This design was run with modified .lib files in place of the original ASAP7 PDK's. Gate delays, capacitances and power were changed (see the excerpt below), so these are not the results of the original ASAP7. The PDK's .lef, .gds and wire RC files are unchanged.

`config.mk`:
```
export PLATFORM = asap7
export DESIGN_NAME = hit_response
export DESIGN_NICKNAME = d
export VERILOG_FILES = /design/src/rtl/game_pkg.sv /design/src/rtl/frame_countdown.sv /design/src/rtl/hit_response.sv
export SDC_FILE = /design/constraint.sdc
export NUM_CORES = 1
export LEC_CHECK = 0
export ABC_AREA = 1
export BUFFER_PORTS_ARGS = -buffer_cell BUFx4_ASAP7_75t_R
export CAP_MARGIN = 20
export CORE_UTILIZATION = 51
export CORNER = WC
export DETAILED_ROUTE_END_ITERATION = 8
export GPL_ROUTABILITY_DRIVEN = 1
export PLACE_DENSITY_LB_ADDON = 0.25
export SLEW_MARGIN = 20
export SYNTH_ARGS = -nofsm -noshare
export SYNTH_HDL_FRONTEND = slang
export SYNTH_SLANG_ARGS = --single-unit
export WC_NLDM_LIB_FILES = /design/modified/asap7sc7p5t_AO_RVT_SS_nldm_211120.lib /design/modified/asap7sc7p5t_INVBUF_RVT_SS_nldm_220122.lib /design/modified/asap7sc7p5t_OA_RVT_SS_nldm_211120.lib /design/modified/asap7sc7p5t_SIMPLE_RVT_SS_nldm_211120.lib /design/modified/asap7sc7p5t_SEQ_RVT_SS_nldm_220123.lib
```
`constraint.sdc`:
```
# times in ps, capacitances in fF
create_clock -name clk -period 250 [get_ports clk]
set_input_delay 25 -clock clk [delete_from_list [all_inputs] [get_ports clk]]
set_output_delay 25 -clock clk [all_outputs]
set_load 0.5 [all_outputs]
```
`src/rtl/game_pkg.sv`:
```
// Shared encodings for the fighter datapath: hit-detector flag codes,
// player FSM state codes and the stun status encoding.
package game_pkg;

    typedef enum logic [1:0] {
        NOT_HIT   = 2'b00,
        HIT_BASIC = 2'b01,
        HIT_DIR   = 2'b10
    } hit_t;

    // Only the codes this block requests; the player FSM owns the full set.
    typedef enum logic [3:0] {
        S_IDLE      = 4'd0,
        S_HITSTUN   = 4'd9,
        S_BLOCKSTUN = 4'd10
    } player_state_t;

    typedef enum logic [1:0] {
        STUN_NONE  = 2'b00,
        STUN_HIT   = 2'b01,
        STUN_BLOCK = 2'b10,
        STUN_KO    = 2'b11
    } stun_t;

endpackage

```
`src/rtl/frame_countdown.sv`:
```
// Loadable down-counter advanced by frame_tick; expire pulses combinationally
// on the tick that takes the count from 1 to 0.
module frame_countdown #(
    parameter int unsigned CNT_W = 6
) (
    input  logic             clk,
    input  logic             rst_n,
    input  logic             clear,
    input  logic             load,
    input  logic [CNT_W-1:0] load_val,
    input  logic             tick,
    output logic             expire
);

    logic [CNT_W-1:0] count;

    always_ff @(posedge clk) begin
        if (!rst_n || clear) begin
            count <= '0;
        end else if (load) begin
            count <= load_val;
        end else if (tick && count != '0) begin
            count <= count - 1'b1;
        end
    end

    // A load in the same cycle wins over the tick, so no expiry then.
    assign expire = tick && !load && !clear && (count == CNT_W'(1));

endmodule

```
`src/rtl/hit_response.sv`:
```
// Per-player hit consumer: one-shot hit events, damage, hitstun/blockstun timing.
// Define CHIP_DAMAGE_EN to make blocked basic hits cost 1 health.
module hit_response
    import game_pkg::*;
#(
    parameter int unsigned HEALTH_MAX       = 100,
    parameter int unsigned BASIC_DMG        = 5,
    parameter int unsigned DIR_DMG          = 10,
    parameter int unsigned HITSTUN_FRAMES   = 20,
    parameter int unsigned BLOCKSTUN_FRAMES = 12,
    parameter int unsigned CNT_W            = 6
) (
    input  logic       clk,
    input  logic       rst_n,
    input  logic       frame_tick,
    input  logic       round_restart,
    input  logic [1:0] hit_flag,
    input  logic       blocking,
    output logic [6:0] health,
    output logic [1:0] stun,
    output logic [3:0] stun_state,
    output logic       hit_ack,
    output logic       knocked_out
);

    typedef enum logic [1:0] {
        R_READY,
        R_HITSTUN,
        R_BLOCKSTUN,
        R_KO
    } rsp_state_t;

    localparam logic [6:0] HEALTH_FULL = 7'(HEALTH_MAX);
    localparam logic [6:0] BASIC_D     = 7'(BASIC_DMG);
    localparam logic [6:0] DIR_D       = 7'(DIR_DMG);
`ifdef CHIP_DAMAGE_EN
    localparam logic [6:0] CHIP_D      = 7'd1;
`else
    localparam logic [6:0] CHIP_D      = 7'd0;
`endif

    rsp_state_t       state, state_nxt;
    logic [6:0]       health_nxt;
    logic             armed, armed_nxt;
    logic             ko_nxt;
    logic             flag_valid, blocked, accept, ko_hit;
    logic [6:0]       dmg, dmg_health;
    logic             cnt_load, cnt_tick, cnt_expire;
    logic [CNT_W-1:0] cnt_val;

    frame_countdown #(.CNT_W(CNT_W)) u_stun_cnt (
        .clk      (clk),
        .rst_n    (rst_n),
        .clear    (round_restart),
        .load     (cnt_load),
        .load_val (cnt_val),
        .tick     (cnt_tick),
        .expire   (cnt_expire)
    );

    always_ff @(posedge clk) begin
        if (!rst_n) begin
            state       <= R_READY;
            health      <= HEALTH_FULL;
            armed       <= 1'b1;
            hit_ack     <= 1'b0;
            knocked_out <= 1'b0;
        end else begin
            state       <= state_nxt;
            health      <= health_nxt;
            armed       <= armed_nxt;
            hit_ack     <= accept;
            knocked_out <= ko_nxt;
        end
    end

    always_comb begin
        flag_valid = (hit_flag == HIT_BASIC) || (hit_flag == HIT_DIR);
        blocked    = (hit_flag == HIT_BASIC) && blocking;
        accept     = flag_valid && armed && (state == R_READY) && !round_restart;

        if (hit_flag == HIT_DIR) dmg = DIR_D;
        else if (blocked)        dmg = CHIP_D;
        else                     dmg = BASIC_D;

        // Compare before subtracting so the health never wraps below zero.
        dmg_health = (health > dmg) ? (health - dmg) : '0;
        ko_hit     = accept && (dmg_health == '0);

        state_nxt  = state;
        health_nxt = health;
        ko_nxt     = knocked_out;
        armed_nxt  = !flag_valid;
        cnt_load   = 1'b0;
        cnt_val    = blocked ? CNT_W'(BLOCKSTUN_FRAMES) : CNT_W'(HITSTUN_FRAMES);
        cnt_tick   = frame_tick && (state == R_HITSTUN || state == R_BLOCKSTUN);

        if (round_restart) begin
            state_nxt  = R_READY;
            health_nxt = HEALTH_FULL;
            ko_nxt     = 1'b0;
            armed_nxt  = 1'b0;
        end else if (accept) begin
            health_nxt = dmg_health;
            if (ko_hit) begin
                state_nxt = R_KO;
                ko_nxt    = 1'b1;
            end else begin
                state_nxt = blocked ? R_BLOCKSTUN : R_HITSTUN;
                cnt_load  = 1'b1;
            end
        end else if (cnt_expire) begin
            state_nxt = R_READY;
        end
    end

    always_comb begin
        stun       = STUN_NONE;
        stun_state = S_IDLE;
        case (state)
            R_HITSTUN:   begin stun = STUN_HIT;   stun_state = S_HITSTUN;   end
            R_BLOCKSTUN: begin stun = STUN_BLOCK; stun_state = S_BLOCKSTUN; end
            R_KO:        begin stun = STUN_KO;    stun_state = S_HITSTUN;   end
            default:     begin stun = STUN_NONE;  stun_state = S_IDLE;      end
        endcase
    end

endmodule

```
`asap7_excerpts/config.mk`:
```
# Excerpt of asap7/config.mk
# A value set with ?= is a default, which the design's own settings replace.
export DONT_USE_CELLS          = *x1p*_ASAP7* *xp*_ASAP7*
export DONT_USE_CELLS          += SDF* ICG*
export PLACE_DENSITY ?= 0.60
export MIN_ROUTING_LAYER       ?= M2
export MIN_CLK_ROUTING_LAYER   ?= M4
export MAX_ROUTING_LAYER       ?= M7
```
`asap7_excerpts/tech.lef`:
```
# Excerpt of asap7/lef/asap7_tech_1x_201209.lef
LAYER M1
  TYPE ROUTING ;
  DIRECTION VERTICAL ;
  PITCH 0.036 ;
  WIDTH 0.018 ;
END M1
LAYER M2
  TYPE ROUTING ;
  DIRECTION HORIZONTAL ;
  WIDTH 0.018 ;
  PITCH 0.045 0.036 ;
END M2
LAYER M3
  TYPE ROUTING ;
  DIRECTION VERTICAL ;
  PITCH 0.036 ;
  WIDTH 0.018 ;
END M3
LAYER M4
  TYPE ROUTING ;
  DIRECTION HORIZONTAL ;
  PITCH 0.048 ;
  WIDTH 0.024 ;
END M4
LAYER M5
  TYPE ROUTING ;
  DIRECTION VERTICAL ;
  PITCH 0.048 ;
  WIDTH 0.024 ;
END M5
LAYER M6
  TYPE ROUTING ;
  DIRECTION HORIZONTAL ;
  PITCH 0.064 ;
  WIDTH 0.032 ;
END M6
LAYER M7
  TYPE ROUTING ;
  DIRECTION VERTICAL ;
  PITCH 0.064 ;
  WIDTH 0.032 ;
  TYPE ROUTING ;
  DIRECTION VERTICAL ;
END M7
# Excerpt of asap7/lef/asap7sc7p5t_28_R_1x_220121a.lef
SITE asap7sc7p5t
  CLASS CORE ;
  SIZE 0.054 BY 0.270 ;
END asap7sc7p5t
```
`asap7_excerpts/setRC.tcl`:
```
# Excerpt of asap7/setRC.tcl
# kohm/um and fF/um, for estimates until the routed wires are extracted.
set_layer_rc -layer M2 -resistance 4.62311E-02 -capacitance 1.84542E-01
set_layer_rc -layer M3 -resistance 3.63251E-02 -capacitance 1.53955E-01
set_layer_rc -layer M4 -resistance 2.03083E-02 -capacitance 1.89434E-01
set_layer_rc -layer M5 -resistance 1.93005E-02 -capacitance 1.71593E-01
set_layer_rc -layer M6 -resistance 1.18619E-02 -capacitance 1.76146E-01
set_layer_rc -layer M7 -resistance 1.25311E-02 -capacitance 1.47030E-01
set_wire_rc -signal -resistance 3.23151E-02 -capacitance 1.73323E-01
set_wire_rc -clock -resistance 5.13971E-02 -capacitance 1.44549E-01
```
`asap7_excerpts/modified/cells.lib`:
```
/* modified .lib (not the original values) */
/* Excerpt of the modified library that the flow read. It holds, for a selection of cell families,
   the type with the most total area after synthesis of the first run. It also covers part of the
   worst setup path after synthesis of the first run. Some of that path's arcs have their delay
   table, with only the index points near the path's slews and loads. Where several tables fit an
   arc's edges, the slowest sets its delay; tables that set no delay on this path are left out. The
   other tables are samples, cut to their first index points. Units and nominal conditions, the same
   in each file, are given once. Everything else is left out. */
/* /design/modified/asap7sc7p5t_AO_RVT_SS_nldm_211120.lib (modified) */
library (asap7sc7p5t_AO_RVT_SS_nldm_211120) {
  delay_model : table_lookup;
  capacitive_load_unit (1,ff);
  leakage_power_unit : "1pW";
  time_unit : "1ps";
  voltage_unit : "1V";
  input_threshold_pct_fall : 50;
  input_threshold_pct_rise : 50;
  nom_voltage : 0.63;
  output_threshold_pct_fall : 50;
  output_threshold_pct_rise : 50;
  slew_lower_threshold_pct_fall : 10;
  slew_lower_threshold_pct_rise : 10;
  slew_upper_threshold_pct_fall : 90;
  slew_upper_threshold_pct_rise : 90;
  lu_table_template (delay_template_7x7_x1) {
    variable_1 : input_net_transition;
    variable_2 : total_output_net_capacitance;
  }
  cell (AOI21x1_ASAP7_75t_R) {
    area : 0.11664;
    leakage_power () {
      value : 1121.44;
    }
    pin (Y) {
      direction : output;
      function : "(!A1 * !B) + (!A2 * !B)";
      max_capacitance : 23.04;
      timing () {
        related_pin : "B";
        timing_sense : negative_unate;
        timing_type : combinational;
        when : "(A1 * !A2)";
        cell_rise (delay_template_7x7_x1) {
          index_1 ("10, 20, 40");
          index_2 ("2.88, 5.76");
          values ( \
            "19.3101, 30.813", \
            "21.109, 32.6945", \
            "25.0652, 36.7321" \
          );
        }
      }
    }
    pin (A1) {
      direction : input;
      capacitance : 0.833855;
      rise_capacitance : 0.826856;
      fall_capacitance : 0.833855;
    }
    pin (A2) {
      direction : input;
      capacitance : 0.717135;
      rise_capacitance : 0.717135;
      fall_capacitance : 0.715313;
    }
    pin (B) {
      direction : input;
      capacitance : 0.863743;
      rise_capacitance : 0.863743;
      fall_capacitance : 0.862034;
    }
  }
}
/* /design/modified/asap7sc7p5t_INVBUF_RVT_SS_nldm_220122.lib (modified) */
library (asap7sc7p5t_INVBUF_RVT_SS_nldm_211120) {
  lu_table_template (delay_template_7x7_x1) {
    variable_1 : input_net_transition;
    variable_2 : total_output_net_capacitance;
  }
  cell (BUFx3_ASAP7_75t_R) {
    area : 0.08748;
    pin (Y) {
      direction : output;
      function : "A";
      max_capacitance : 92.16;
      timing () {
        related_pin : "A";
        timing_sense : positive_unate;
        timing_type : combinational;
        cell_rise (delay_template_7x7_x1) {
          index_1 ("10, 20, 40");
          index_2 ("1.44, 2.88, 5.76");
          values ( \
            "15.2001, 17.6434, 22.0011", \
            "17.643, 20.0701, 24.4217", \
            "22.0016, 24.4566, 28.7887" \
          );
        }
      }
    }
    pin (A) {
      direction : input;
      capacitance : 0.493674;
      rise_capacitance : 0.493631;
      fall_capacitance : 0.493674;
    }
  }
  cell (BUFx6f_ASAP7_75t_R) {
    area : 0.1458;
    leakage_power () {
      value : 3055.16;
    }
    pin (Y) {
      direction : output;
      function : "A";
      max_capacitance : 184.32;
    }
    pin (A) {
      direction : input;
      capacitance : 0.940162;
      rise_capacitance : 0.940162;
      fall_capacitance : 0.939137;
    }
  }
  cell (INVx1_ASAP7_75t_R) {
    area : 0.04374;
    leakage_power () {
      value : 346.507;
    }
    pin (Y) {
      direction : output;
      function : "!A";
      max_capacitance : 46.08;
      timing () {
        related_pin : "A";
        timing_sense : negative_unate;
        timing_type : combinational;
        cell_rise (delay_template_7x7_x1) {
          index_1 ("20, 40, 80, 160");
          index_2 ("1.44, 2.88");
          values ( \
            "12.4179, 18.1757", \
            "16.6322, 22.8816", \
            "22.3209, 30.9529", \
            "29.6738, 41.7351" \
          );
        }
      }
    }
    pin (A) {
      direction : input;
      capacitance : 0.555615;
      rise_capacitance : 0.555615;
      fall_capacitance : 0.554988;
    }
  }
}
/* /design/modified/asap7sc7p5t_OA_RVT_SS_nldm_211120.lib (modified) */
library (asap7sc7p5t_OA_RVT_SS_nldm_211120) {
  lu_table_template (delay_template_7x7_x1) {
    variable_1 : input_net_transition;
    variable_2 : total_output_net_capacitance;
  }
  power_lut_template (power_template_7x7_x1) {
    variable_1 : input_transition_time;
    variable_2 : total_output_net_capacitance;
  }
  cell (OAI21x1_ASAP7_75t_R) {
    area : 0.11664;
    leakage_power () {
      value : 1718.29;
    }
    pin (Y) {
      direction : output;
      function : "(!A1 * !A2) + (!B)";
      max_capacitance : 46.08;
      timing () {
        related_pin : "A1";
        timing_sense : negative_unate;
        timing_type : combinational;
        cell_fall (delay_template_7x7_x1) {
          index_1 ("20, 40, 80");
          index_2 ("0.72, 1.44, 2.88, 5.76");
          values ( \
            "8.36053, 10.3938, 14.1273, 21.4755", \
            "10.4047, 12.8119, 17.0591, 24.5669", \
            "13.3497, 16.4777, 21.6778, 30.2774" \
          );
        }
      }
      internal_power () {
        related_pin : "B";
        when : "(!A1 * A2)";
        rise_power (power_template_7x7_x1) {
          index_1 ("5, 10");
          index_2 ("0.72, 1.44");
          values ( \
            "0.262916, 0.266206", \
            "0.258243, 0.261525" \
          );
        }
      }
    }
    pin (A1) {
      direction : input;
      capacitance : 0.822592;
      rise_capacitance : 0.822592;
      fall_capacitance : 0.814784;
    }
    pin (A2) {
      direction : input;
      capacitance : 0.699494;
      rise_capacitance : 0.699494;
      fall_capacitance : 0.697999;
    }
    pin (B) {
      direction : input;
      capacitance : 0.934048;
      rise_capacitance : 0.933312;
      fall_capacitance : 0.934048;
    }
  }
}
/* /design/modified/asap7sc7p5t_SIMPLE_RVT_SS_nldm_211120.lib (modified) */
library (asap7sc7p5t_SIMPLE_RVT_SS_nldm_211120) {
  lu_table_template (delay_template_7x7_x1) {
    variable_1 : input_net_transition;
    variable_2 : total_output_net_capacitance;
  }
  power_lut_template (power_template_7x7_x1) {
    variable_1 : input_transition_time;
    variable_2 : total_output_net_capacitance;
  }
  cell (AND2x2_ASAP7_75t_R) {
    area : 0.08748;
    leakage_power () {
      value : 1784.18;
    }
    pin (Y) {
      direction : output;
      function : "(A * B)";
      max_capacitance : 92.16;
    }
    pin (A) {
      direction : input;
      capacitance : 0.326672;
      rise_capacitance : 0.326672;
      fall_capacitance : 0.319122;
    }
    pin (B) {
      direction : input;
      capacitance : 0.357983;
      rise_capacitance : 0.357618;
      fall_capacitance : 0.357983;
    }
  }
  cell (AND3x1_ASAP7_75t_R) {
    area : 0.08748;
    pin (Y) {
      direction : output;
      function : "(A * B * C)";
      max_capacitance : 46.08;
      timing () {
        related_pin : "A";
        timing_sense : positive_unate;
        timing_type : combinational;
        cell_rise (delay_template_7x7_x1) {
          index_1 ("20, 40, 80");
          index_2 ("0.72, 1.44");
          values ( \
            "28.744, 33.3811", \
            "33.3736, 37.9962", \
            "40.4907, 45.2397" \
          );
        }
      }
    }
    pin (A) {
      direction : input;
      capacitance : 0.400528;
      rise_capacitance : 0.399344;
      fall_capacitance : 0.400528;
    }
    pin (B) {
      direction : input;
      capacitance : 0.373127;
      rise_capacitance : 0.373127;
      fall_capacitance : 0.366448;
    }
    pin (C) {
      direction : input;
      capacitance : 0.37255;
      rise_capacitance : 0.37255;
      fall_capacitance : 0.364581;
    }
  }
  cell (FAx1_ASAP7_75t_R) {
    area : 0.20412;
    leakage_power () {
      value : 1781.92;
    }
    pin (CON) {
      direction : output;
      function : "(!A * !B) + (!A * !CI) + (!B * !CI)";
      max_capacitance : 46.08;
      timing () {
        related_pin : "A";
        timing_sense : negative_unate;
        timing_type : combinational;
        cell_rise (delay_template_7x7_x1) {
          index_1 ("5, 10");
          index_2 ("0.72, 1.44, 2.88");
          values ( \
            "18.5754, 24.5179, 36.303", \
            "19.6605, 25.6211, 37.4344" \
          );
        }
      }
    }
    pin (SN) {
      direction : output;
      function : "(A * B * !CI) + (A * !B * CI) + (!A * B * CI) + (!A * !B * !CI)";
      max_capacitance : 46.08;
    }
    pin (A) {
      direction : input;
      capacitance : 1.39558;
      rise_capacitance : 1.39558;
      fall_capacitance : 1.39284;
    }
    pin (B) {
      direction : input;
      capacitance : 1.52701;
      rise_capacitance : 1.52616;
      fall_capacitance : 1.52701;
    }
    pin (CI) {
      direction : input;
      capacitance : 1.15876;
      rise_capacitance : 1.15494;
      fall_capacitance : 1.15876;
    }
  }
  cell (NAND2x1_ASAP7_75t_R) {
    area : 0.08748;
    leakage_power () {
      value : 734.328;
    }
    pin (Y) {
      direction : output;
      function : "(!A) + (!B)";
      max_capacitance : 46.08;
      timing () {
        related_pin : "A";
        timing_sense : negative_unate;
        timing_type : combinational;
        cell_rise (delay_template_7x7_x1) {
          index_1 ("5, 10, 20");
          index_2 ("0.72, 1.44, 2.88, 5.76");
          values ( \
            "9.20868, 12.1286, 17.8455, 29.153", \
            "10.2202, 13.1652, 18.9058, 30.1935", \
            "12.3965, 15.3237, 21.0645, 32.4122" \
          );
        }
      }
      internal_power () {
        related_pin : "B";
        rise_power (power_template_7x7_x1) {
          index_1 ("5, 10, 20");
          index_2 ("0.72, 1.44");
          values ( \
            "0.178059, 0.183629", \
            "0.170746, 0.17772", \
            "0.165068, 0.168829" \
          );
        }
      }
    }
    pin (A) {
      direction : input;
      capacitance : 0.998891;
      rise_capacitance : 0.998891;
      fall_capacitance : 0.963814;
    }
    pin (B) {
      direction : input;
      capacitance : 0.9984;
      rise_capacitance : 0.9983;
      fall_capacitance : 0.9984;
    }
  }
  cell (NOR2x1_ASAP7_75t_R) {
    area : 0.08748;
    leakage_power () {
      value : 1271.38;
    }
    pin (Y) {
      direction : output;
      function : "(!A * !B)";
      max_capacitance : 46.08;
      timing () {
        related_pin : "A";
        timing_sense : negative_unate;
        timing_type : combinational;
        cell_rise (delay_template_7x7_x1) {
          index_1 ("5, 10");
          index_2 ("0.72, 1.44");
          values ( \
            "10.7374, 14.318", \
            "11.9941, 15.6013" \
          );
        }
      }
    }
    pin (A) {
      direction : input;
      capacitance : 0.846185;
      rise_capacitance : 0.821783;
      fall_capacitance : 0.846185;
    }
    pin (B) {
      direction : input;
      capacitance : 0.860089;
      rise_capacitance : 0.860089;
      fall_capacitance : 0.858538;
    }
  }
  cell (OR3x1_ASAP7_75t_R) {
    area : 0.08748;
    leakage_power () {
      value : 721.044;
    }
    pin (Y) {
      direction : output;
      function : "(A) + (B) + (C)";
      max_capacitance : 46.08;
      timing () {
        related_pin : "A";
        timing_sense : positive_unate;
        timing_type : combinational;
        cell_rise (delay_template_7x7_x1) {
          index_1 ("5, 10");
          index_2 ("0.72, 1.44");
          values ( \
            "13.4756, 16.8894", \
            "14.6972, 18.1278" \
          );
        }
      }
    }
    pin (A) {
      direction : input;
      capacitance : 0.433851;
      rise_capacitance : 0.433851;
      fall_capacitance : 0.433267;
    }
    pin (B) {
      direction : input;
      capacitance : 0.403613;
      rise_capacitance : 0.398404;
      fall_capacitance : 0.403613;
    }
    pin (C) {
      direction : input;
      capacitance : 0.404025;
      rise_capacitance : 0.396967;
      fall_capacitance : 0.404025;
    }
  }
  cell (TIELOx1_ASAP7_75t_R) {
    area : 0.04374;
    leakage_power () {
      value : 1.3228;
    }
    pin (L) {
      direction : output;
      function : "0";
    }
  }
  cell (XOR2x2_ASAP7_75t_R) {
    area : 0.16038;
    leakage_power () {
      value : 1909.09;
    }
    pin (Y) {
      direction : output;
      function : "(A * !B) + (!A * B)";
      max_capacitance : 92.16;
      timing () {
        related_pin : "A";
        timing_sense : positive_unate;
        timing_type : combinational;
        when : "!B";
        cell_rise (delay_template_7x7_x1) {
          index_1 ("5, 10");
          index_2 ("1.44, 2.88");
          values ( \
            "24.2974, 28.7884", \
            "25.3688, 29.8502" \
          );
        }
      }
    }
    pin (A) {
      direction : input;
      capacitance : 0.889618;
      rise_capacitance : 0.822682;
      fall_capacitance : 0.889618;
    }
    pin (B) {
      direction : input;
      capacitance : 0.946214;
      rise_capacitance : 0.946214;
      fall_capacitance : 0.93781;
    }
  }
}
/* /design/modified/asap7sc7p5t_SEQ_RVT_SS_nldm_220123.lib (modified) */
library (asap7sc7p5t_SEQ_RVT_SS_nldm_220123) {
  lu_table_template (delay_template_7x7) {
    variable_1 : input_net_transition;
    variable_2 : total_output_net_capacitance;
  }
  power_lut_template (passive_power_template_7x1) {
    variable_1 : input_transition_time;
  }
  cell (DFFHQNx1_ASAP7_75t_R) {
    area : 0.2916;
    leakage_power () {
      value : 1448.19;
    }
    pin (QN) {
      direction : output;
      function : "IQN";
      max_capacitance : 46.08;
      timing () {
        related_pin : "CLK";
        timing_sense : non_unate;
        timing_type : rising_edge;
        cell_fall (delay_template_7x7) {
          index_1 ("5, 10");
          index_2 ("2.88, 5.76");
          values ( \
            "77.6833, 94.0573", \
            "79.2499, 95.6286" \
          );
        }
      }
    }
    pin (CLK) {
      direction : input;
      capacitance : 0.379642;
      rise_capacitance : 0.379582;
      fall_capacitance : 0.379642;
      internal_power () {
        when : "(!D * !QN)";
        fall_power (passive_power_template_7x1) {
          index_1 ("5, 10, 20");
          values ( \
            "0.740135, 0.736686, 0.729967" \
          );
        }
      }
    }
    pin (D) {
      direction : input;
      capacitance : 0.446017;
      rise_capacitance : 0.446017;
      fall_capacitance : 0.440858;
    }
    ff (IQN,IQNN) {
      clocked_on : "CLK";
      next_state : "!D";
    }
  }
}
```
(results with the modified .lib)
* Cells and area after synthesis of the first run, for the excerpt's cell types *
instances and area
  library cell      count  area (um^2)
  DFFHQNx1          18     5.249
  OAI21x1           17     1.983
  NAND2x1           21     1.837
  INVx1             34     1.487
  NOR2x1            14     1.225
  AOI21x1           10     1.166
  XOR2x2            6      0.962
  BUFx6f            4      0.583
  FAx1              2      0.408
  AND2x2            3      0.262
  AND3x1            3      0.262
  OR3x1             2      0.175
  BUFx3             1      0.087
  TIELOx1           1      0.044
  other types (11)  32     3.455
  all cells         168    19.187

* Cell delays on the worst setup path before layout of the first run *
No wires, ideal clock.

start of the path
  path kind = reg-to-reg
  clock arrival at the launching flip-flop = 0.0 ps

arc by arc
  library cell  arc        edges         input slew (ps)  fanout  output load (fF)  cell delay (ps)  arrival at the output (ps)
  DFFHQNx1      CLK to QN  rise to fall  0.0              4       3.04              77.0             77.0
  INVx1         A to Y     fall to rise  48.5             3       2.43              22.5             99.5
  OAI21x1       B to Y     rise to fall  28.5             2       1.90              14.1             113.6
  NAND2x1       A to Y     fall to rise  16.5             3       2.51              18.8             132.5
  OAI21x1       A1 to Y    rise to fall  28.3             2       1.42              11.3             143.8
  AOI21x1       B to Y     fall to rise  13.4             4       3.22              21.3             165.1
  OAI21x1       A1 to Y    rise to fall  35.3             3       4.79              21.3             186.4
  NAND2x2       B to Y     fall to rise  30.5             6       4.01              18.3             204.7
  AND3x1        A to Y     rise to rise  24.8             1       0.49              28.4             233.2
  BUFx3         A to Y     rise to rise  13.6             1       0.45              14.4             247.6

at the end point
  arrival time = 247.6 ps
  data required time = 227.4 ps
  setup slack = -20.2 ps

(results with the modified .lib)
==> results.yml, run 1 <==
timing:
  finClkSkew_ps: 3.89
  min_period_over_period: 0.982
  setup-violations-final: 0
  maxSlewViolCount: 0
  worst_pin_slew_ps: 64.2
  final.min_clock_period_ps: 245
  rsz0062_at_grt: "yes"
  fmax_mhz: 4070
  hold_viol: 0
  relSlewSlack: 0.799
  fin_ws_ps: 4.53
global_route:
  grt_max_degree: 11
  grt.m4_usage: 0.0137
  grt_pass1_wl_um: 571
  grtUsagem3: 0.146
  grt-busiest-layer: "M3"
  grt_pass1_vias: 1362
  grt.total_usage: 0.0662
  overflow: 0
  grt_util_m2: 0.136
floorplanning:
  die-area_um2: 66.1
  ios: 22
  row_count: 22
  core_area_um2: 36.2
  fp.dieW_um: 8.13
  start_util: 0.529
  die_h_um: 8.13
cts:
  cts_buffer_depth: 2
  tritoncts: "done"
  cts_sinks: 18
  clk_pin_slew_ps: 31
  root_buffer: "BUFx2"
  clkLatencyLatePin_ps: 41
  cts-buffers-inserted: 3
  cts.htree.levels: 1
setup_path:
  rrSetupSlack_ps: 5
  worstSetupPathType: "flip-flop to flip-flop"
  critical_path_arrival_ps: 270
  startpoint: "state[0]"
  path_max_fanout: 4
  cp_top_family: "flip-flops"
  startpoint_type: "flip-flop"
  endpoint_kind: "flip-flop"
  path_buf_inv: 1
  crit_path_end: "u_stun_cnt.count[2]"
  cp.depth: 7
  regToRegStartpoint: "state[0]"
  r2r_cells: 7
  rr_endpoint: "u_stun_cnt.count[2]"
  crit_path_cell_trace: "NAND2x1 -> AND3x1 -> OA21x2 -> INVx3 -> NOR2x2 -> XOR2x2 -> AOI21x1"
  cpMaxStageDelayCell: "DFFHQNx1"
  cpPeakStageDelay_ps: 87
  cp.required_ps: 274
worst_hold_path:
  hold_path.class: "input pin to flip-flop"
  min_from: "round_restart"
  hold_depth: 3
placed_design:
  placed_cell_area_um2: 24.3
  hpwlAfterDp_um: 289
  gp_congestion: 0.471
  portBuffers: 20
  pre_cts_ws_ps: -4.42
final_layout:
  drive_above_1_share: 0.430
  syn2layout_area_growth_pct: 32.8
  final_util: 0.703
  fin_nets: 231
  finalInstanceArea_um2: 25.5
  diodes: 0
synthesis:
  syn_inst: 168
  seq_area_frac_synth: 0.274
  yosys.area.top_type: "DFFHQNx1"
  synthTopCellsByArea: "DFFHQNx1, OAI21x1, NAND2x1, INVx1, NOR2x1"
  synth-seq-cells: 18
  syn_nets: 177
  synth_top_area_frac: 0.274
  syn-cell-area_um2: 19.2
  yosys_warnings: 1
  yosysUniqueCellTypes: 25
  avgSynthCellArea_um2: 0.114
  synthFlopType: "DFFHQNx1"
  async_flop_share: 0
pwr:
  vdd_drop_max_mv: 2.91
  total_power_w: 0.000199
  power.leakage_nw: 240
  p_per_area_nw_per_um2: 7820
detailed_routing:
  via_per_inst: 5.31
  wl_per_cell_um: 1.30
  route.detailed.drc: 0
  dr.pass1.iters: 2
  drt_iter0_markers: 14
  antenna_left: 0
  vias: 1408
  routed_wl_um: 344
job:
  cap_violations: 0
outcome:
  outcome: "completed"
per-stage QoR:
step / instances / TNS (ps) / hold slack, ps
2_1_floorplan: 168 / -45.6 / 31.0
3_3_place_gp: 252 / 0 / 54.4
3_5_place_dp: 252 / -8.02 / 54.5
4_1_cts: 257 / 0 / 5.08
5_1_grt: 265 / -5.74 / 3.83
6_report: 265 / 0 / 5.15
per-layer routing:
| layer | vias up | wire length [um] | share of wire |
|---|---|---|---|
| M2 | 749 | 132 | 0.38 |
| M5 | 0 | 9 | 0.026 |
| M3 | 38 | 188 | 0.55 |
| M1 | 609 | - | - |
| M6 | 0 | 0 | 0 |
| M7 | - | 0 | 0 |
| M4 | 12 | 14 | 0.041 |
registers in the layout, summed over array words and instances (netlist names):
| register | flops |
|---|---|
| state | 2 |
| u_stun_cnt.count | 6 |
| armed | 1 |
| hit_ack | 1 |
| health | 7 |
| knocked_out | 1 |
synth_stat cells (4+ instances only):
cell and number:
OA21x2 9, NAND2x1 21, BUFx2 6, NOR2x1 14
NOR2x2 4, INVx1 34, XOR2x2 6, BUFx6f 4
AOI21x1 10, OAI21x1 17, DFFHQNx1 18
power by group:
group / internal [W] / total, W / leakage (nW) / switching [W]
Combinational: 0.0000259 / 0.0000474 / 215 / 0.0000213
Sequential: 0.000113 / 0.000114 / 22.5 / 0.000000710
Clock: 0.0000186 / 0.0000378 / 2.55 / 0.0000192
Total: 0.000158 / 0.000199 / 240 / 0.0000412
cells by family after synthesis:
logic type	after synthesis	share of synthesized area
xor+xnor	6	0.0502
simple gates	53	0.268
fa+ha+maj	2	0.0213
other cells	1	0.00228
compound gates	40	0.239
buf+inv	48	0.145
flops	18	0.274
worst reg2reg max path: cells and delay by family, from the launching register on:
kind	cells	stage delay (ps)
DFF	1	87
and+or+nand+nor	3	67
AOI/OAI and AO/OA	2	35
xor gates and xnor gates	1	31
buffers and inverters	1	8
how the worst min path moves through the flow:
stage / slack [ps] / end
after global routing: 4 / armed
after global placement: 54 / armed
after detailed placement: 55 / armed
after CTS: 5 / armed
final: 5 / armed
after floorplan: 31 / hit_ack
layout make-up:
cell class / count / area (um^2)
Inverter: 37 / 1.74
Tie cell: 1 / 0.0437
Sequential cell: 18 / 5.25
Tap cell: 44 / 1.28
Fill cell: 205 / 10.8
Clock buffer: 4 / 0.335
Timing Repair Buffer: 60 / 5.60
Multi-Input combinational cell: 101 / 11.2
cell usage in the layout (no fill, tap or decap):
master / n
NOR2x2: 5
INVx2: 2
AND2x4: 1
BUFx4: 20
NAND2x2: 3
BUFx2: 3
OAI22x1: 3
NOR2x1: 13
BUFx3: 39
DFFHQNx1: 18
BUFx4f: 1
INVx3: 3
OA21x2: 9
OR3x1: 2
AND2x2: 2
FAx1: 2
TIELOx1: 1
OR4x1: 1
XOR2x2: 6
BUFx6f: 1
AND3x1: 3
AO21x1: 1
INVx1: 32
NAND2x1: 21
AND4x1: 1
AOI21x1: 10
NAND3x1: 1
OAI21x1: 17
timing repair:
action,CTS,global route
endpoints found under the hold margin,0,0
setup buffers,1,8
endpoints found under the setup margin,6,9
resized for setup,0,1
pin swaps,0,9
hold buffers,0,0
Note: power is estimated with default switching activity, not from simulation.
==> run 2, diff against run 1 <==
- SETUP_SLACK_MARGIN: unset -> 10.0
(results with the modified .lib)
==> run 2 against run 1 <==
Routed wire length down 4.1%. Maximum frequency up 0.90%. Non-clock buffer count rose by 4. Largest cell class unchanged. Largest power group unchanged. Global-route usage barely moved. Register-to-register slack better by 2 ps.
==> results.yml, run 2 (synthesized netlist as in run 1, its figures left out) <==
outcome:
  outcome: "completed"
setup_path:
  critical_path_arrival_ps: 269
  rrSetupSlack_ps: 7
  r2r_cells: 10
  rr_endpoint: "u_stun_cnt.count[2]"
  startpoint_type: "flip-flop"
  cp.required_ps: 276
  worstSetupPathType: "flip-flop to flip-flop"
  path_max_fanout: 3
  endpoint_kind: "flip-flop"
  regToRegStartpoint: "u_stun_cnt.count[0]"
cts:
  cts-buffers-inserted: 3
  clkLatencyLatePin_ps: 40
  cts_sinks: 18
  tritoncts: "done"
  cts.htree.levels: 1
  root_buffer: "BUFx2"
  clk_pin_slew_ps: 28
  cts_buffer_depth: 2
detailed_routing:
  dr.pass1.iters: 2
  vias: 1404
  antenna_left: 0
  via_per_inst: 5.24
  wl_per_cell_um: 1.23
  drt_iter0_markers: 6
  route.detailed.drc: 0
  routed_wl_um: 330
worst_hold_path:
  holdPathEnd: "armed"
  hold_path.class: "input pin to flip-flop"
  hold_depth: 3
  min_from: "round_restart"
timing:
  worst_pin_slew_ps: 55.2
  setup_tns_ps: 0
  finClkSkew_ps: 3.43
  hold_viol: 0
  relSlewSlack: 0.828
  maxSlewViolCount: 0
  rsz0062_at_grt: "yes"
  setup-violations-final: 0
  holdWs_ps: 8.64
  final.min_clock_period_ps: 243
  min_period_over_period: 0.973
  fin_ws_ps: 6.70
  fmax_mhz: 4110
placed_design:
  pre_cts_ws_ps: -6.49
  hpwlAfterDp_um: 281
  gp_congestion: 0.496
  portBuffers: 20
  placed_cell_area_um2: 24.4
pwr:
  power.leakage_nw: 245
  vdd_drop_max_mv: 2.69
  internal-power_w: 0.000153
  seqPwrFrac: 0.592
  p_per_area_nw_per_um2: 7460
  switching_share: 0.207
  p_sw_w: 0.0000398
  combPwrFrac: 0.256
  power.clock.fraction: 0.152
final_layout:
  nFillCells: 194
  diodes: 0
  final_common_cell: "BUFx3"
  syn2layout_area_growth_pct: 34.7
  reg_top3: "health (7), u_stun_cnt.count (6), state (2)"
  largest_register_ffs: 7
  drive_above_1_share: 0.438
  finalInstanceArea_um2: 25.8
  final_cell_mix: "BUFx3, INVx1, NAND2x1, BUFx4, DFFHQNx1"
  fin_nets: 235
  regMostFlops: "health"
floorplanning:
  fp.dieW_um: 8.13
  row_count: 22
  die_h_um: 8.13
  ios: 22
  start_util: 0.529
  core_area_um2: 36.2
  die-area_um2: 66.1
global_route:
  grt_pass1_wl_um: 567
  grt_max_degree: 10
  grt_pass1_vias: 1393
  overflow: 0
  grt.total_usage: 0.0662
job:
  cap_violations: 0
-- run 2: metrics by stage --
stage	power (W)	std cells	util
final	0.000193	268	0.713
after global routing	0.000197	268	0.713
after CTS	0.000191	261	0.693
after detailed placement	0.000164	253	0.674
after global placement	0.000164	253	0.674
after floorplan	0.000150	168	-
-- run 2: layer usage --
layer	global-route usage	vias to the layer above	wire (um)
M6	0	0	0
M4	0.0169	9	15
M2	0.129	744	130
M3	0.152	36	176
M7	0	-	0
M1	-	615	-
M5	0.0203	0	8
-- run 2: cell type report --
cell class / count / area, um^2 / area share
multi-input combinational: 101 / 11.2 / 0.435
inverter: 37 / 1.75 / 0.0677
tap: 44 / 1.28 / 0.0497
sequential: 18 / 5.25 / 0.203
timing repair buffer: 64 / 6.07 / 0.235
clock buffer: 3 / 0.219 / 0.00846
tie: 1 / 0.0437 / 0.00169
-- run 2: repair_timing --
action                     CTS  global route
resized for setup            1             2
pin swaps                    3            16
setup buffers                5             7
gates cloned                 0             0
hold buffers                 0             0
setup endpoints to repair   11            14
-- run 2: worst max-delay path by stage --
stage / startpoint / end
after floorplan: health[3] / u_stun_cnt.count[5]
after global placement: health[3] / health[3]
after detailed placement: hit_flag[1] / u_stun_cnt.count[5]
after CTS: u_stun_cnt.count[1] / u_stun_cnt.count[2]
after global routing: health[3] / u_stun_cnt.count[5]
final: u_stun_cnt.count[0] / u_stun_cnt.count[2]
-- run 2: power groups by stage --
stage	Sequential, W	Combinational [W]	Clock, W
3_5_place_dp	0.000118	0.0000461	0
4_1_cts	0.000114	0.0000474	0.0000298
5_1_grt	0.000114	0.0000517	0.0000311
3_3_place_gp	0.000118	0.0000457	0
6_report	0.000114	0.0000493	0.0000294
2_1_floorplan	0.000118	0.0000318	0
-- run 2: worst max-delay path, cell delays in order, from the launching register on --
cell	delay, ps
DFFHQNx1	76
NAND2x1	18
INVx1	9
NAND2x1	12
NOR2x1	16
NAND2x1	13
OA21x2	25
INVx3	9
NOR2x2	11
XOR2x2	30
AOI21x1	10
==> run 3, diff against run 2 <==
==> constraint.sdc (replaced) <==
# times in ps, capacitances in fF
create_clock -name clk -period 250 [get_ports clk]
set_input_delay 50 -clock clk [delete_from_list [all_inputs] [get_ports clk]]
set_output_delay 50 -clock clk [all_outputs]
set_load 0.5 [all_outputs]
(results with the modified .lib)
==> run 3 against run 2 <==
Clock power rose by 3%. Non-clock buffer count rose by 16. Clock-buffer cell count did not move. Register-to-register slack barely moved. Setup slack got worse by 0.65 ps. Largest cell class unchanged.
==> results.yml, run 3 (synthesized netlist as in run 1, its figures left out) <==
worst_hold_path:
  hold_path.class: "input pin to flip-flop"
  hold_depth: 3
floorplanning:
  die_h_um: 8.13
  fp.dieW_um: 8.13
  ios: 22
  core_area_um2: 36.2
  row_count: 22
  die-area_um2: 66.1
  start_util: 0.529
setup_path:
  r2r_cells: 10
  cpPeakStageDelay_ps: 76
  path_buf_inv: 2
  path_max_fanout: 3
  worstSetupPathType: "flip-flop to flip-flop"
  cp.depth: 10
  cp_top_family: "flip-flops"
  cp.required_ps: 278
  cp_common_cell: "NAND2x1"
  cpMaxStageDelayCell: "DFFHQNx1"
  crit_path_cell_trace: "NAND2x1 -> INVx1 -> NAND2x1 -> NOR2x1 -> NAND2x1 -> OA21x2 -> INVx3 -> NOR2x2 -> XOR2x2 -> AOI21x1"
  endpoint_kind: "flip-flop"
  critical_path_arrival_ps: 272
  startpoint_type: "flip-flop"
placed_design:
  gp_congestion: 0.488
  dp.cells: 261
  portBuffers: 20
  pre_cts_ws_ps: -33.4
  placed_cell_area_um2: 25.7
  hpwlAfterDp_um: 306
detailed_routing:
  routed_wl_um: 379
  drt_iter0_markers: 8
  vias: 1515
  route.detailed.drc: 0
  dr.pass1.iters: 2
  antenna_left: 0
  wl_per_cell_um: 1.33
  via_per_inst: 5.33
timing:
  fmax_mhz: 4100
  fin_ws_ps: 6.05
  final.min_clock_period_ps: 244
  setup-violations-final: 0
  finClkSkew_ps: 2.63
  maxSlewViolCount: 0
  worst_pin_slew_ps: 68.9
  rsz0062_at_grt: "yes"
  min_period_over_period: 0.976
  hold_viol: 0
  relSlewSlack: 0.785
final_layout:
  final_common_cell: "BUFx3"
  finalInstanceArea_um2: 28.1
  final_util: 0.776
  drive_above_1_share: 0.496
  reg_top3: "health (7), u_stun_cnt.count (6), state (2)"
  syn2layout_area_growth_pct: 46.7
  fin_cells: 284
  multi_input_area_um2: 11.4
  largest_register_ffs: 7
  nFillCells: 195
  fin_nets: 251
  diodes: 0
  regMostFlops: "health"
  final_cell_mix: "BUFx3, INVx1, BUFx4, NAND2x1, DFFHQNx1"
  seqCellArea_um2: 5.25
job:
  cap_violations: 0
pwr:
  seqPwrFrac: 0.556
  vdd_drop_max_mv: 2.87
  total_power_w: 0.000205
  combPwrFrac: 0.296
  power.leakage_nw: 271
  switching_share: 0.214
  internal-power_w: 0.000161
  p_per_area_nw_per_um2: 7280
  p_sw_w: 0.0000439
  power.clock.fraction: 0.148
cts:
  clk_pin_slew_ps: 29
  cts.htree.levels: 1
  root_buffer: "BUFx2"
  clkLatencyLatePin_ps: 40
  hold_buffers: 0
  cts_buffer_depth: 2
  tritoncts: "done"
  cts_sinks: 18
  cts-buffers-inserted: 3
outcome:
  outcome: "completed"
global_route:
  grt_pass1_vias: 1493
  overflow: 0
  grt.total_usage: 0.0747
  grt_max_degree: 10
  grt_pass1_wl_um: 637
==> run 3: cell types whose count changed in the layout (fill, tap and decap cells not counted), moves of 2 or more <==
cell	previous run	this run
BUFx3	41	52
BUFx6f	3	8
INVx1	32	29
NAND2x1	21	19
NAND2x2	3	5
==> run 3: worst paths after layout <==
kind,slack (ps),startpoint,endpoint
setup / recovery,6,u_stun_cnt.count[0],u_stun_cnt.count[2]
hold / removal,32,round_restart,armed
setup reg to reg,6,u_stun_cnt.count[0],u_stun_cnt.count[2]
hold reg to reg,62,health[6],health[6]
==> run 3: metal layers <==
metal  global-route usage  routed length [um]  vias up
M1                      -                   -      647
M2                  0.139                 131      802
M3                  0.173                 214       55
M4                 0.0169                  19       11
M5                 0.0301                  12        0
M6                      0                   0        0
M7                      0                   0        -
==> run 3: what timing repair did <==
action,4_1_cts,5_1_grt
gates resized for setup,2,4
setup buffers,14,6
setup endpoints to repair,11,17
pin swaps,11,21
==> run 3: cell type report <==
class	instances	share of cell area
Sequential cell	18	0.187
Tie cell	1	0.00155
Tap cell	44	0.0456
Inverter	37	0.0777
Multi-Input combinational cell	101	0.405
Timing Repair Buffer	80	0.276
Clock buffer	3	0.00777
==> run 3: worst register-to-register path, delay by kind of cell (launching register included) <==
kind,cells,stage delay [ps]
DFF,1,76
AOI/OAI and AO/OA,2,33
xor gates and xnor gates,1,31
buffers and inverters,2,17
and+or+nand+nor,5,74
==> run 3: per-stage QoR <==
| stage | TNS [ps] | hold slack [ps] |
|---|---|---|
| after floorplan | -145 | 55.8 |
| after global placement | -354 | 61.0 |
| after detailed placement | -440 | 62.5 |
| after CTS | 0 | 31.5 |
| after global routing | -11.9 | 29.4 |
| final | 0 | 31.7 |
==> run 3: power groups by stage <==
stage          Sequential, W   Clock, W  Combinational (W)
3_5_place_dp        0.000118          0          0.0000513
3_3_place_gp        0.000118          0          0.0000505
5_1_grt             0.000114  0.0000324          0.0000629
2_1_floorplan       0.000118          0          0.0000327
4_1_cts             0.000114  0.0000304          0.0000577
6_report            0.000114  0.0000303          0.0000606
